$ cat src/rtl/nibble_packer_pkg.sv
// Shared constants, types and helpers for the nibble word packer.
package nibble_packer_pkg;

    localparam int unsigned NIB_W         = 4;
    localparam logic [3:0]  PAD_NIB       = 4'h0;
    localparam logic [3:0]  DEFAULT_HDR   = 4'hA;
    localparam int unsigned DEFAULT_HDR_W = 4;

    typedef logic [NIB_W-1:0] nib_t;

    // Width needed to hold a count from 0 to n inclusive.
    function automatic int unsigned len_w(input int unsigned n);
        return $clog2(n + 1);
    endfunction

endpackage

$ cat src/rtl/nibble_packer_out_slot.sv
// Single-entry valid/ready holding register for packed words.
// Optional macro NIBBLE_PACKER_PARITY_EN adds a parity bit stored with the word.
module nibble_packer_out_slot
    import nibble_packer_pkg::*;
#(
    parameter int unsigned DATA_W = 20,
    parameter int unsigned LEN_W  = 3
) (
    input  logic              clk_i,
    input  logic              rst_i,
    input  logic              load_i,
    input  logic [DATA_W-1:0] data_i,
    input  logic [LEN_W-1:0]  len_i,
    input  logic              ready_i,
    output logic              valid_o,
    output logic [DATA_W-1:0] data_o,
    output logic [LEN_W-1:0]  len_o,
    output logic              slot_free_o
`ifdef NIBBLE_PACKER_PARITY_EN
    ,
    input  logic              parity_i,
    output logic              parity_o
`endif
);

    logic              valid_q, valid_d;
    logic [DATA_W-1:0] data_q, data_d;
    logic [LEN_W-1:0]  len_q, len_d;
`ifdef NIBBLE_PACKER_PARITY_EN
    logic              parity_q, parity_d;
`endif

    // A retiring word frees the slot in the same cycle, so loads can follow back-to-back.
    assign slot_free_o = !valid_q || ready_i;

    // Next-state: load has priority over retire; data only changes on load.
    always_comb begin
        valid_d  = valid_q;
        data_d   = data_q;
        len_d    = len_q;
`ifdef NIBBLE_PACKER_PARITY_EN
        parity_d = parity_q;
`endif
        if (load_i) begin
            valid_d  = 1'b1;
            data_d   = data_i;
            len_d    = len_i;
`ifdef NIBBLE_PACKER_PARITY_EN
            parity_d = parity_i;
`endif
        end else if (ready_i) begin
            valid_d = 1'b0;
        end
    end

    // Slot state register with synchronous reset.
    always_ff @(posedge clk_i) begin
        if (rst_i) begin
            valid_q  <= 1'b0;
            data_q   <= '0;
            len_q    <= '0;
`ifdef NIBBLE_PACKER_PARITY_EN
            parity_q <= 1'b0;
`endif
        end else begin
            valid_q  <= valid_d;
            data_q   <= data_d;
            len_q    <= len_d;
`ifdef NIBBLE_PACKER_PARITY_EN
            parity_q <= parity_d;
`endif
        end
    end

    assign valid_o = valid_q;
    assign data_o  = data_q;
    assign len_o   = len_q;
`ifdef NIBBLE_PACKER_PARITY_EN
    assign parity_o = parity_q;
`endif

endmodule

$ cat src/rtl/nibble_word_packer.sv
// Packs successive 4-bit nibbles into {HDR, nibble[N-1..0]} words, first nibble in the LSBs.
// Flush emits a zero-padded partial word. Optional macro NIBBLE_PACKER_PARITY_EN adds
// out_parity (XOR over the payload nibbles).
module nibble_word_packer
    import nibble_packer_pkg::*;
#(
    parameter int unsigned      NIBBLES = 4,
    parameter int unsigned      HDR_W   = DEFAULT_HDR_W,
    parameter logic [HDR_W-1:0] HDR     = HDR_W'(DEFAULT_HDR)
) (
    input  logic                          clk,
    input  logic                          rst,
    input  logic [3:0]                    in_data,
    input  logic                          in_valid,
    output logic                          in_ready,
    input  logic                          flush,
    output logic [HDR_W+4*NIBBLES-1:0]    out_data,
    output logic [len_w(NIBBLES)-1:0]     out_len,
    output logic                          out_valid,
    input  logic                          out_ready
`ifdef NIBBLE_PACKER_PARITY_EN
    ,
    output logic                          out_parity
`endif
);

    localparam int unsigned ASM_W  = NIB_W * NIBBLES;
    localparam int unsigned IDX_W  = $clog2(NIBBLES);
    localparam int unsigned LEN_W  = len_w(NIBBLES);
    localparam int unsigned WORD_W = HDR_W + ASM_W;

    logic [IDX_W-1:0] idx_q, idx_d;
    logic [ASM_W-1:0] asm_q, asm_d, asm_next;
    logic [LEN_W-1:0] fill_cnt;
    nib_t             in_nib;
    logic             slot_free, last_nib, accept, complete, flush_fire, load;

    assign in_nib   = in_data;
    assign last_nib = (idx_q == IDX_W'(NIBBLES - 1));
    // Only the completing nibble needs a free slot; earlier ones go into the assembly.
    assign in_ready = !rst && (!last_nib || slot_free);
    assign accept   = in_valid && in_ready;

    // Assembly including any nibble accepted this cycle, and its fill count.
    always_comb begin
        asm_next = asm_q;
        if (accept) begin
            asm_next[idx_q*NIB_W +: NIB_W] = in_nib;
        end
        fill_cnt = LEN_W'(idx_q) + LEN_W'(accept);
    end

    assign complete   = accept && last_nib;
    assign flush_fire = flush && (fill_cnt != '0) && slot_free;
    assign load       = complete || flush_fire;

    // Next-state for fill index and assembly: a load restarts the word.
    always_comb begin
        idx_d = idx_q;
        asm_d = asm_q;
        if (load) begin
            idx_d = '0;
            asm_d = {NIBBLES{PAD_NIB}};
        end else if (accept) begin
            idx_d = idx_q + IDX_W'(1);
            asm_d = asm_next;
        end
    end

    // Fill index and assembly register with synchronous reset.
    always_ff @(posedge clk) begin
        if (rst) begin
            idx_q <= '0;
            asm_q <= '0;
        end else begin
            idx_q <= idx_d;
            asm_q <= asm_d;
        end
    end

    nibble_packer_out_slot #(
        .DATA_W (WORD_W),
        .LEN_W  (LEN_W)
    ) u_out_slot (
        .clk_i       (clk),
        .rst_i       (rst),
        .load_i      (load),
        .data_i      ({HDR, asm_next}),
        .len_i       (fill_cnt),
        .ready_i     (out_ready),
        .valid_o     (out_valid),
        .data_o      (out_data),
        .len_o       (out_len),
        .slot_free_o (slot_free)
`ifdef NIBBLE_PACKER_PARITY_EN
        ,
        .parity_i    (^asm_next),
        .parity_o    (out_parity)
`endif
    );

endmodule

$ cat config.mk
export PLATFORM = asap7
export DESIGN_NAME = nibble_word_packer
export DESIGN_NICKNAME = d
export VERILOG_FILES = /design/src/rtl/nibble_packer_pkg.sv /design/src/rtl/nibble_packer_out_slot.sv /design/src/rtl/nibble_word_packer.sv
export SDC_FILE = /design/constraint.sdc
export NUM_CORES = 1
export LEC_CHECK = 0
export BUFFER_PORTS_ARGS = -buffer_cell BUFx2_ASAP7_75t_R
export CAP_MARGIN = 20
export CORE_UTILIZATION = 55
export CORNER = BC
export CTS_CLUSTER_SIZE = 14
export DETAILED_ROUTE_END_ITERATION = 10
export GPL_ROUTABILITY_DRIVEN = 0
export PLACE_DENSITY = 0.79
export SYNTH_ARGS = -nofsm -noshare
export SYNTH_HDL_FRONTEND = slang
export SYNTH_SLANG_ARGS = --single-unit
$ cat constraint.sdc
# times in ps, capacitances in fF
create_clock -name clk -period 180 [get_ports clk]
set_input_delay 9 -clock clk [delete_from_list [all_inputs] [get_ports clk]]
set_output_delay 9 -clock clk [all_outputs]
set_load 3 [all_outputs]
# Word level (Yosys, flattened, before mapping)
# Cells that the tools add are included.
# Widths: inputs -> output; s select.
word_totals:
  register_bits: 39
  output_inout_bits: 25
classes:
  eq_ne: 1
  addsub: 3
  muxes: 4
  shifts: 2
  reduce_logical: 14
ops:
  columns: ["op", "count"]
  rows:
  - ["$neg 4->34", 1]
  - ["$shift 4x34->16 const A", 1]
  - ["$shiftx 4x34->16", 1]
  - ["$bwmux 16", 1]
  - ["$mux 16", 1]
  - ["$logic_and 1x1->1", 5]
  - ["$add 2x1->3", 1]
  - ["$logic_not 1->1", 3]
  - ["$logic_or 1x1->1", 3]
  - ["$reduce_bool 3->1", 1]
  - ["$add 2x1->2 const B", 1]
  - ["$eq 2x2->1 const B", 1]
  - ["$mux 1", 2]
  - ["$reduce_bool 2->1", 1]
  - ["$reduce_or 2->1", 1]

# Depth between registers and ports, before layout
# Gate-level depths: netlist (run 1).
depth:
  word_depth: 11
  ltp_mapped: 7
  ltp_nobuf: 5

# By module
# A second synthesis (run 1) with hierarchy kept.
unflattened:
  hier_cells: 251
  hier_area_um2: 31.580
by_module_without_submodules:
  columns: ["module", "n_inst", "cells_per_inst", "area_each_um2"]
  rows:
  - ["nibble_word_packer", 1, 123, 16.067]
  - ["nibble_packer_out_slot", 1, 128, 15.513]

# Least setup slack after synthesis (run 1)
# Ideal clock, no wire load.
synth_path:
  path_type: "reg2reg"
  from: "register idx_q[1]"
  to: "register idx_q[1]"
  setup_slack_ps: 13.6
  period_less_slack_ps: 166.4
  setup_time_ps: 15.3
  stages_incl_launch_ff: 8
  t_required_ps: 164.7
  path_buffers: 2
  arrival_time_ps: 151.1
  cell_sequence: "DFFHQNx1 > INVx2 > OA21x2 > AO21x2 > AO21x1 > BUFx6f > BUFx12f > AOI21x1"
synth_via:
  elab_chain_len: 11
  word_cells_on_any_way: 13
  classes_between: "add/sub (2); eq/ne (1); reduce/logical (10)"
synth_rtl:
  columns: ["element", "line_no", "rtl"]
  rows:
  - ["from (decl)", "nibble_word_packer.sv:32", "logic [IDX_W-1:0] idx_q, idx_d;"]
  - ["from (signal assigned)", "nibble_word_packer.sv:76", "idx_q <= idx_d;"]
  - ["$eq 2x2->1", "nibble_word_packer.sv:39", "assign last_nib = (idx_q == IDX_W'(NIBBLES - 1));"]
  - ["$logic_not 1->1", "nibble_word_packer.sv:41", "assign in_ready = !rst && (!last_nib || slot_free);"]
  - ["$logic_or 1x1->1", "nibble_word_packer.sv:41", null]
  - ["$logic_and 1x1->1", "nibble_word_packer.sv:41", null]
  - ["$logic_and 1x1->1", "nibble_word_packer.sv:42", "assign accept = in_valid && in_ready;"]
  - ["$add 2x1->3", "nibble_word_packer.sv:50", "fill_cnt = LEN_W'(idx_q) + LEN_W'(accept);"]
  - ["$reduce_bool 3->1", "nibble_word_packer.sv:54", "assign flush_fire = flush && (fill_cnt != '0) && slot_free;"]
  - ["$logic_and 1x1->1 (2 in a row)", "nibble_word_packer.sv:54", null]
  - ["$logic_or 1x1->1", "nibble_word_packer.sv:55", "assign load = complete || flush_fire;"]
  - ["$reduce_or 2->1 (no line)", null, null]
# Several ways; a longest one is shown, not always the timed one.
# A chain may end at the register's enable or synchronous reset.

# Worst setup path after layout (run 1)
layout_path:
  from: "register idx_q[1]"
  to: "output in_ready"
layout_via:
  elab_chain_len: 4
layout_rtl:
  columns: ["element", "line_no", "rtl"]
  rows:
  - ["$eq 2x2->1", "nibble_word_packer.sv:39", null]
  - ["$logic_not 1->1", "nibble_word_packer.sv:41", null]
  - ["$logic_or 1x1->1", "nibble_word_packer.sv:41", null]
  - ["$logic_and 1x1->1", "nibble_word_packer.sv:41", null]
  - ["to (decl)", "nibble_word_packer.sv:15", "output logic in_ready,"]
# No other way between the ends.

==> results of run 1 <==
-- stage by stage --
| step | total power [mW] | hold slack (ps) |
|---|---|---|
| 2_1_floorplan | 0.432 | 14.6 |
| 3_3_place_gp | 0.437 | 27.4 |
| 3_5_place_dp | 0.438 | 27.9 |
| 4_1_cts | 0.622 | 3.90 |
| 5_1_grt | 0.635 | 3.42 |
| 6_report | 0.619 | 4.86 |
-- routing by layer --
| layer | vias up | global-route usage (%) | part of all wire, % |
|---|---|---|---|
| M1 | 668 | - | - |
| M2 | 815 | 13.3 | 36 |
| M3 | 62 | 14.1 | 51 |
| M4 | 22 | 3.27 | 8.1 |
| M5 | 0 | 3.09 | 4.5 |
| M6 | 0 | 0 | 0 |
| M7 | - | 0 | 0 |
-- state kept, by name (all words and copies together), names as in the netlist --
| register | flops |
|---|---|
| u_out_slot.data_o | 17 |
| u_out_slot.valid_o | 1 |
| u_out_slot.len_o | 3 |
| asm_q | 16 |
| idx_q | 2 |
-- power breakdown --
part / internal (mW) / switching [mW] / total (mW)
Clock: 0.0890 / 0.103 / 0.192
Sequential: 0.336 / 0.00540 / 0.342
Combinational: 0.0319 / 0.0543 / 0.0862
Total: 0.457 / 0.162 / 0.619
-- cells by family (layout without fill, tap and decap cells) --
| family | count (synthesis) | count (layout) |
|---|---|---|
| and+or+nand+nor | 52 | 52 |
| other | 1 | 2 |
| buffers and inverters | 43 | 78 |
| AOI/OAI and AO/OA | 49 | 49 |
| DFF | 39 | 39 |
-- layout by cell type, fill, tap and decap left out, types with 3 or more instances in the layout --
cell      Yosys  routed
OR4x1         4       3
AOI21x1       3       3
NAND2x1      10      10
DFFHQNx1     39      39
OAI21x1       8       8
NOR2x1       25      25
BUFx2         6      45
INVx1        25      25
OA21x2        5       5
OAI22x1      16      16
AO21x1       13      13
-- critical path, stage by stage, from the launching register on --
cell      delay, ps
DFFHQNx1         46
BUFx6f           21
OR4x1            30
AND2x2           17
BUFx2            16
-- path summary, 6_finish.rpt --
check	from	end	slack, ps
max reg2reg	idx_q[1]$_SDFFE_PP0P_	u_out_slot.data_o[15]$_SDFFE_PP0P_	5
min	in_data[2]	asm_q[6]$_SDFFE_PP0P_	5
max	idx_q[1]$_SDFFE_PP0P_	in_ready	3
min reg2reg	u_out_slot.data_o[7]$_SDFFE_PP0P_	u_out_slot.data_o[7]$_SDFFE_PP0P_	36
-- cell type report --
class | instances | area (sq um) | area share [%]
Sequential cell | 39 | 11.4 | 39.4
Multi-Input combinational cell | 101 | 10.7 | 37.2
Timing Repair Buffer | 42 | 3.24 | 11.2
Tap cell | 48 | 1.40 | 4.85
Inverter | 28 | 1.30 | 4.49
Clock buffer | 8 | 0.744 | 2.58
Tie cell | 2 | 0.0875 | 0.303
-- what timing repair did --
item,in CTS,in global routing
endpoints found under the hold margin,18,0
gates resized for setup,0,2
setup endpoints to repair,0,8
hold buffers,7,0
==> impl_metrics.tcl, run 1 <==
set metrics [dict create \
    run_status "complete, no violations" \
    final_number_of_setup_violating_endpoints 0 \
    die_area_sq_um 77.2 \
    async_reset_ff_share_pct 0 \
    synth_compound_area_share_pct 22.9 \
    synthSimpleGateAreaFrac_pct 19.5 \
    post_synth_inst_count 184 \
    nFillCells 234 \
    clk_pin_slew_worst_paths_ps 25 \
    detail_route.vias_per_cell 5.85 \
    hold_viol_final 0 \
    detail_route.wirelength_microns 397 \
    insertion_delay_ps 38 \
    initial_utilization_pct 57.9 \
    min_delay_path_depth 4 \
    fin_nets 228 \
    slew-limit-headroom_pct 74.9 \
    synth.yosys.seq_area_share_pct 44.9 \
    grt_max_degree 28 \
    synth.cells.most_frequent "DFFHQNx1, INVx1, NOR2x1" \
    crit_fanout 12 \
    synth_xor_xnor_area_share_pct 0 \
    leakagePower_nw 16.0 \
    height_of_the_die_microns 8.79 \
    final-max-slew-violation-count 0 \
    final_antenna_diode_count 0 \
    num_io_pins 34 \
    numCtsBuffers 5 \
    m3RoutedLength_microns 202 \
    mappedNetlistArea_sq_um 25.3 \
    post-synth-top-count-cell "DFFHQNx1" \
    m2_length_microns 144 \
    worst_ep_arrival_time_ps 168 \
    power_density_nw_per_um2 21500 \
    setup_repair_after_global_routing_missed_its_margin "true" \
    cts-htree-levels 2 \
    firstDrtPassIters 3 \
    detail_route.drc_violations 0 \
    setup.worst_path.start_class "flip-flop" \
    vias 1567 \
    type_of_the_tightest_min_delay_check "in2reg" \
    post-route-worst-setup-slack_ps 2.74 \
    synth.top_cell.area_share_pct 44.9 \
    wl_per_cell_microns 1.48 \
    placeableCoreArea_sq_um 43.7 \
    clock_sink_count 39 \
    max-cap-violations 0 \
    first_global_vias 1542 \
    grt_first_pass_wirelength_microns 683 \
    synth_comb_area_leader "compound AO/OA/AOI/OAI gates" \
    crit_path_end_kind "primary output" \
    final_antenna_net_count 0 \
    placement_rows 24 \
    synth_warnings 1 \
    clk_path_buf_depth 2 \
    cts_tree "done" \
    post_route_cells_drive_above_1_share_pct 29.5 \
    number_of_buffers_added_on_ports 31 \
    dieWidth_microns 8.79 \
    worst_path_required_ps 171 \
    synth_cell_type_count 30 \
    irDropWorstVdd_v 0.00556 \
    layout.cell_area.non_filler_sq_um 28.9 \
    synth_top_flop_cell "DFFHQNx1" \
    clockRootBuffer "BUFx2" \
    mean_instance_size_in_the_synthesized_netlist_sq_um 0.138 \
    finish.utilization_pct 66.0 \
    synthAdderAreaFrac_pct 0 \
    m4RoutedLength_microns 32 \
    globalRouteTotalUtil_pct 6.93 \
    numPlacedInstances 253 \
    max_slew.worst_pin.slew_ps 80.4 \
    clock_tree_skew_after_final_layout_ps 3.45 \
    place_hpwl_microns 305 \
    initial_drt_markers 28 \
    synth.area.top_cells "DFFHQNx1, OAI22x1, NOR2x1" \
    postPlaceCellArea_sq_um 27.5 \
    ys_seq_elements 39 \
    synthesis_to_layout_area_growth_pct 14.0 \
    post-synth-top-area-cell "DFFHQNx1" \
    detailedPlace.worstSlack_ps 6.26 \
    path_class "reg2out" \
    layout_min_cycle_time_ps 177 \
    post_cts_setup_repair_bufs 0 \
    setup_total_negative_slack_ps 0 \
    max_clock_freq_mhz 5640 \
    grt_overflow_total 0 \
    final.period_utilization_pct 98.5 \
    layout.cells.non_filler 268 \
    reg2reg_depth 6 \
]
(Power assumes the default switching activity.)
==> run 2, diff against run 1 <==
==> constraint.sdc (replaced) <==
# times in ps, capacitances in fF
create_clock -name clk -period 180 [get_ports clk]
set_input_delay 18 -clock clk [delete_from_list [all_inputs] [get_ports clk]]
set_output_delay 18 -clock clk [all_outputs]
set_load 3 [all_outputs]
==> run 2 against run 1 <==
The flow now finishes with violations (negative setup slack). Setup slack lost 3.2 ps. Clock power hardly changed. Sequential share of layout area shrank 0.39 points. Power grew 0.94%. Combinational power is 4.3% higher. Core utilization up 0.67 points. Sequential power about the same. Wire length rose by 6.5%. Critical path type unchanged. Highest routed layer unchanged.
==> impl_metrics.tcl, run 2 (synthesis results as in run 1) <==
set metrics [dict create \
    dieWidth_microns 8.79 \
    placement_rows 24 \
    crit_path_cell_trace "BUFx6f -> OR4x1 -> AND2x2 -> BUFx6f" \
    max-cap-violations 0 \
    crit_fanout 5 \
    num_io_pins 34 \
    path_class "reg2out" \
    first_global_vias 1553 \
    setup_repair_after_global_routing_missed_its_margin "true" \
    cpMaxStageDelayCell "DFFHQNx1" \
    numCtsBuffers 5 \
    irDropWorstVdd_v 0.00548 \
    clockRootBuffer "BUFx2" \
    grt_first_pass_wirelength_microns 689 \
    max_slew.worst_pin.slew_ps 80.3 \
    layout.cell_area.non_filler_sq_um 29.2 \
    hold_end "asm_q[4]$_SDFFE_PP0P_" \
    insertion_delay_ps 38 \
    layout.cells.most_common_list "DFFHQNx1, BUFx2, INVx1, NOR2x1, OAI22x1" \
    vias 1617 \
    hold_viol_final 0 \
    p_sw_share_pct 26.5 \
    reg2reg_depth 5 \
    violations_in_the_final_reports "negative setup slack" \
    postPlaceCellArea_sq_um 27.5 \
    max_clock_freq_mhz 5540 \
    nFillCells 238 \
    post-route-worst-setup-slack_ps -0.496 \
    crit-reg2reg-capture "u_out_slot.data_o[10]$_SDFFE_PP0P_" \
    synthesis_to_layout_area_growth_pct 15.1 \
    seq_power_share_pct 54.6 \
    placeableCoreArea_sq_um 43.7 \
    number_of_buffers_added_on_ports 31 \
    cts_tree "done" \
    post_route_cells_drive_above_1_share_pct 29.7 \
    layout_min_cycle_time_ps 180 \
    numPlacedInstances 253 \
    finish.utilization_pct 66.7 \
    multi_input_area_sq_um 10.7 \
    detail_route.vias_per_cell 6.06 \
    height_of_the_die_microns 8.79 \
    run_status "finished with violations" \
    detail_route.drc_violations 0 \
    most_common_cell_after_layout_fill_and_taps_aside "DFFHQNx1" \
    crit_path_frequent_cell "BUFx6f" \
    clk_path_buf_depth 2 \
    grt_overflow_total 0 \
    combPwrFrac_pct 14.4 \
    leakagePower_nw 16.8 \
    p_int_uw 460 \
    clock_tree_skew_after_final_layout_ps 3.43 \
    initial_utilization_pct 57.9 \
    worst_ep_arrival_time_ps 163 \
    setup_total_negative_slack_ps -1.25 \
    power_density_nw_per_um2 21400 \
    grt_max_degree 28 \
    worst_path_required_ps 162 \
    final_antenna_net_count 0 \
    power_switching_uw 166 \
    wl_per_cell_microns 1.58 \
    clock_sink_count 39 \
    critical-path-max-stage-delay_ps 44 \
    min_delay_path_depth 3 \
    min_from "in_data[0]" \
    crit_path_end_kind "primary output" \
    die_area_sq_um 77.2 \
    initial_drt_markers 24 \
    cts-htree-levels 2 \
    detail_route.wirelength_microns 423 \
    final_number_of_setup_violating_endpoints 3 \
    largest_register_ff_count 17 \
    regToRegStartpoint "idx_q[0]$_SDFFE_PP0P_" \
    slew-limit-headroom_pct 74.9 \
    clk_pin_slew_worst_paths_ps 26 \
    final_antenna_diode_count 0 \
    final.period_utilization_pct 100 \
    layout.cells.non_filler 267 \
    final-max-slew-violation-count 0 \
    place_hpwl_microns 305 \
    globalRouteTotalUtil_pct 7.02 \
    layout.area.seq_sq_um 11.4 \
    power_frac_clock_pct 31.0 \
    firstDrtPassIters 3 \
    setup.reg_to_reg.worst_slack_ps -0.4 \
    type_of_the_tightest_min_delay_check "in2reg" \
    fin_nets 227 \
    setup.worst_path.start_class "flip-flop" \
]
-- run 2: changes by cell type in the layout (fill, tap and decap cells not counted), sizes merged --
| cell | change |
|---|---|
| BUF | -1 |
-- run 2: how the worst max path moves through the flow --
stage                          startpoint                                 end  slack, ps  depth (start not counted)
global route        idx_q[0]$_SDFFE_PP0P_  u_out_slot.data_o[11]$_SDFFE_PP0P_         -5                          5
floorplan           idx_q[1]$_SDFFE_PP0P_               idx_q[1]$_SDFFE_PP0P_         14                          7
finish              idx_q[1]$_SDFFE_PP0P_                            in_ready       -0.5                          4
detailed placement  idx_q[1]$_SDFFE_PP0P_  u_out_slot.data_o[10]$_SDFFE_PP0P_          6                          5
global placement    idx_q[1]$_SDFFE_PP0P_    u_out_slot.len_o[1]$_SDFFE_PP0P_          8                          5
CTS                 idx_q[1]$_SDFFE_PP0P_                            in_ready       -0.7                          4
-- run 2: critical path: cells and delay by family (launching register included) --
kind / cells / cell delay [ps]
simple gates: 2 / 50
buf+inv: 2 / 30
flops: 1 / 44
-- run 2: cell type report --
cell class                 instances  share of cell area [%]
sequential                        39                    39.0
multi-input combinational        101                    36.9
timing repair buffer              41                    12.1
tap                               48                    4.80
inverter                          28                    4.45
clock buffer                       8                    2.55
tie                                2                   0.300
-- run 2: power by group through the flow --
stage / clock network, mW / registers, mW / logic, mW
global route: 0.204 / 0.342 / 0.0935
CTS: 0.194 / 0.342 / 0.0851
floorplan: 0 / 0.354 / 0.0782
detailed placement: 0 / 0.355 / 0.0827
finish: 0.194 / 0.342 / 0.0899
global placement: 0 / 0.355 / 0.0821
-- run 2: per-stage QoR --
stage	hold WS [ps]	power [mW]	setup slack, ps
2_1_floorplan	23.6	0.432	13.6
3_3_place_gp	35.2	0.437	8.30
3_5_place_dp	35.5	0.438	6.26
4_1_cts	0.904	0.621	-0.695
5_1_grt	0.200	0.639	-4.88
6_report	1.49	0.625	-0.496
-- run 2: per-layer routing --
layer  track usage, %  vias to the layer above  wire, microns
M1                  -                      666              -
M2               13.6                      845            149
M3               14.3                       83            216
M4               3.22                       23             37
M5               3.14                        0             18
M6                  0                        0              0
M7                  0                        -              0
-- run 2: timing repair --
| item | 4_1_cts | 5_1_grt |
|---|---|---|
| pin swaps | 0 | 2 |
| endpoints found under the hold margin | 2 | 0 |
| setup buffers | 2 | 2 |
| gates cloned | 0 | 1 |
| hold buffers | 1 | 0 |
| setup endpoints to repair | 1 | 16 |
| gates resized for setup | 2 | 8 |
==> run 3, diff against run 2 <==
==> constraint.sdc (replaced) <==
# times in ps, capacitances in fF
create_clock -name clk -period 170 [get_ports clk]
set_input_delay 17 -clock clk [delete_from_list [all_inputs] [get_ports clk]]
set_output_delay 17 -clock clk [all_outputs]
set_load 3 [all_outputs]
==> run 3 against run 2 <==
Clock-buffer cell count did not move. Core utilization rose by 3.8 points. Clock skew fell by 0.29 ps. First-iteration DRC count fell by 50%. Critical path depth rose by 2. Highest routed layer unchanged. The run still ends with negative setup slack unresolved. Largest power group unchanged. Via count rose by 3.6%. Combinational power rose by 18%. Clock power fell by 5%. Largest cell class unchanged. Sequential cell count did not move. Sequential power rose by 5.8%. Sequential share of layout area fell by 2.0 points.
==> impl_metrics.tcl, run 3 (synthesis results as in run 1) <==
set metrics [dict create \
    power_density_nw_per_um2 21200 \
    critical_path.n_buffers_inverters 3 \
    detail_route.drc_violations 0 \
    cpMaxStageDelayCell "DFFHQNx1" \
    placeableCoreArea_sq_um 43.7 \
    place_hpwl_microns 319 \
    largest_register_ff_count 17 \
    post_route_cells_drive_above_1_share_pct 35.6 \
    numCtsBuffers 5 \
    max_slew.worst_pin.slew_ps 54.8 \
    setup_total_negative_slack_ps -128 \
    final-max-slew-violation-count 0 \
    type_of_the_tightest_min_delay_check "in2reg" \
    path_class "reg2reg" \
    initial_utilization_pct 57.9 \
    firstDrtPassIters 2 \
    setup.worst_path.start_class "flip-flop" \
    worst_path_required_ps 197 \
    globalRouteTotalUtil_pct 7.21 \
    clockRootBuffer "BUFx2" \
    insertion_delay_ps 38 \
    finish.utilization_pct 70.4 \
    max-cap-violations 0 \
    grt_max_degree 20 \
    worst_ep_arrival_time_ps 204 \
    clk_path_buf_depth 2 \
    dieWidth_microns 8.79 \
    layout_min_cycle_time_ps 177 \
    run_status "finished with violations" \
    vias 1676 \
    first_global_vias 1629 \
    die_area_sq_um 77.2 \
    post-route-worst-setup-slack_ps -7.07 \
    pwr_total_uw 653 \
    detail_route.vias_per_cell 5.96 \
    max_clock_freq_mhz 5650 \
    clk_pin_slew_worst_paths_ps 25 \
    final.hold.worst_slack_ps 0.551 \
    final_antenna_net_count 0 \
    numPlacedInstances 263 \
    leakagePower_nw 19.4 \
    layout.cells.non_filler 281 \
    clock_tree_skew_after_final_layout_ps 3.14 \
    nFillCells 235 \
    layout.cells.most_common_list "DFFHQNx1, BUFx2, INVx1, NOR2x1, OAI22x1" \
    reg2reg_depth 6 \
    crit_path_cell_trace "BUFx6f -> BUFx6f -> OR5x1 -> BUFx6f -> AO21x2 -> OAI22x1" \
    height_of_the_die_microns 8.79 \
    wl_per_cell_microns 1.53 \
    clock_sink_count 39 \
    postPlaceCellArea_sq_um 28.6 \
    cts-htree-levels 2 \
    layout.cell_area.non_filler_sq_um 30.8 \
    setup_repair_after_global_routing_missed_its_margin "true" \
    fin_nets 241 \
    crit_path_end_kind "flip-flop" \
    slew-limit-headroom_pct 82.9 \
    grt_overflow_total 0 \
    critical-path-top-delay-family "buffers and inverters" \
    final.period_utilization_pct 104 \
    detail_route.wirelength_microns 431 \
    detailedPlace.worstSlack_ps 4.21 \
    cp.depth 6 \
    irDropWorstVdd_v 0.00394 \
    final_number_of_setup_violating_endpoints 34 \
    final_antenna_diode_count 0 \
    violations_in_the_final_reports "negative setup slack" \
    crit_path_frequent_cell "BUFx6f" \
    crit_fanout 11 \
    grt_first_pass_wirelength_microns 711 \
    number_of_buffers_added_on_ports 31 \
    num_io_pins 34 \
    min_delay_path_depth 3 \
    hold_viol_final 0 \
    critical-path-max-stage-delay_ps 44 \
    placement_rows 24 \
    synthesis_to_layout_area_growth_pct 21.6 \
    cts_tree "done" \
    initial_drt_markers 12 \
]
## run 3: repair_timing
action	CTS	global route
setup buffers	5	2
setup endpoints to repair	6	28
resized for setup	7	15
endpoints found under the hold margin	2	1
hold buffers	1	1
gates cloned	0	2
pin swaps	1	18
## run 3: tightest hold or removal path, cell delays in order
cell     delay [ps]
BUFx2            15
OAI21x1          13
NOR2x1            6
## run 3: area by class of cell
cell class                 instances  area, sq um  area share (%)
sequential                        39         11.4            37.0
multi-input combinational        101         10.8            35.0
timing repair buffer              55         5.16            16.8
tap                               48         1.40            4.54
inverter                          28         1.31            4.26
clock buffer                       8        0.671            2.18
tie                                2       0.0875           0.284
## run 3: worst paths after layout
kind | slack [ps] | endpoint | start
min reg2reg | 35 | u_out_slot.data_o[9]$_SDFFE_PP0P_ | u_out_slot.data_o[9]$_SDFFE_PP0P_
max reg2reg | -7 | u_out_slot.data_o[12]$_SDFFE_PP0P_ | idx_q[1]$_SDFFE_PP0P_
max | -7 | u_out_slot.data_o[12]$_SDFFE_PP0P_ | idx_q[1]$_SDFFE_PP0P_
min | 0.6 | asm_q[5]$_SDFFE_PP0P_ | in_data[1]
## run 3: power breakdown
| part | leakage [nW] | switching (mW) | total (mW) | internal [mW] |
|---|---|---|---|---|
| registers | 6.46 | 0.00586 | 0.362 | 0.356 |
| logic | 12.5 | 0.0607 | 0.106 | 0.0457 |
| clock network | 0.435 | 0.109 | 0.184 | 0.0754 |
## run 3: metal layers
metal  vias up  wire length, microns  GRT usage (%)
M7           -                     0              0
M6           0                     0              0
M5           0                    17           2.53
M4          20                    37           2.73
M3          84                   226           15.5
M2         878                   150           14.1
M1         694                     -              -
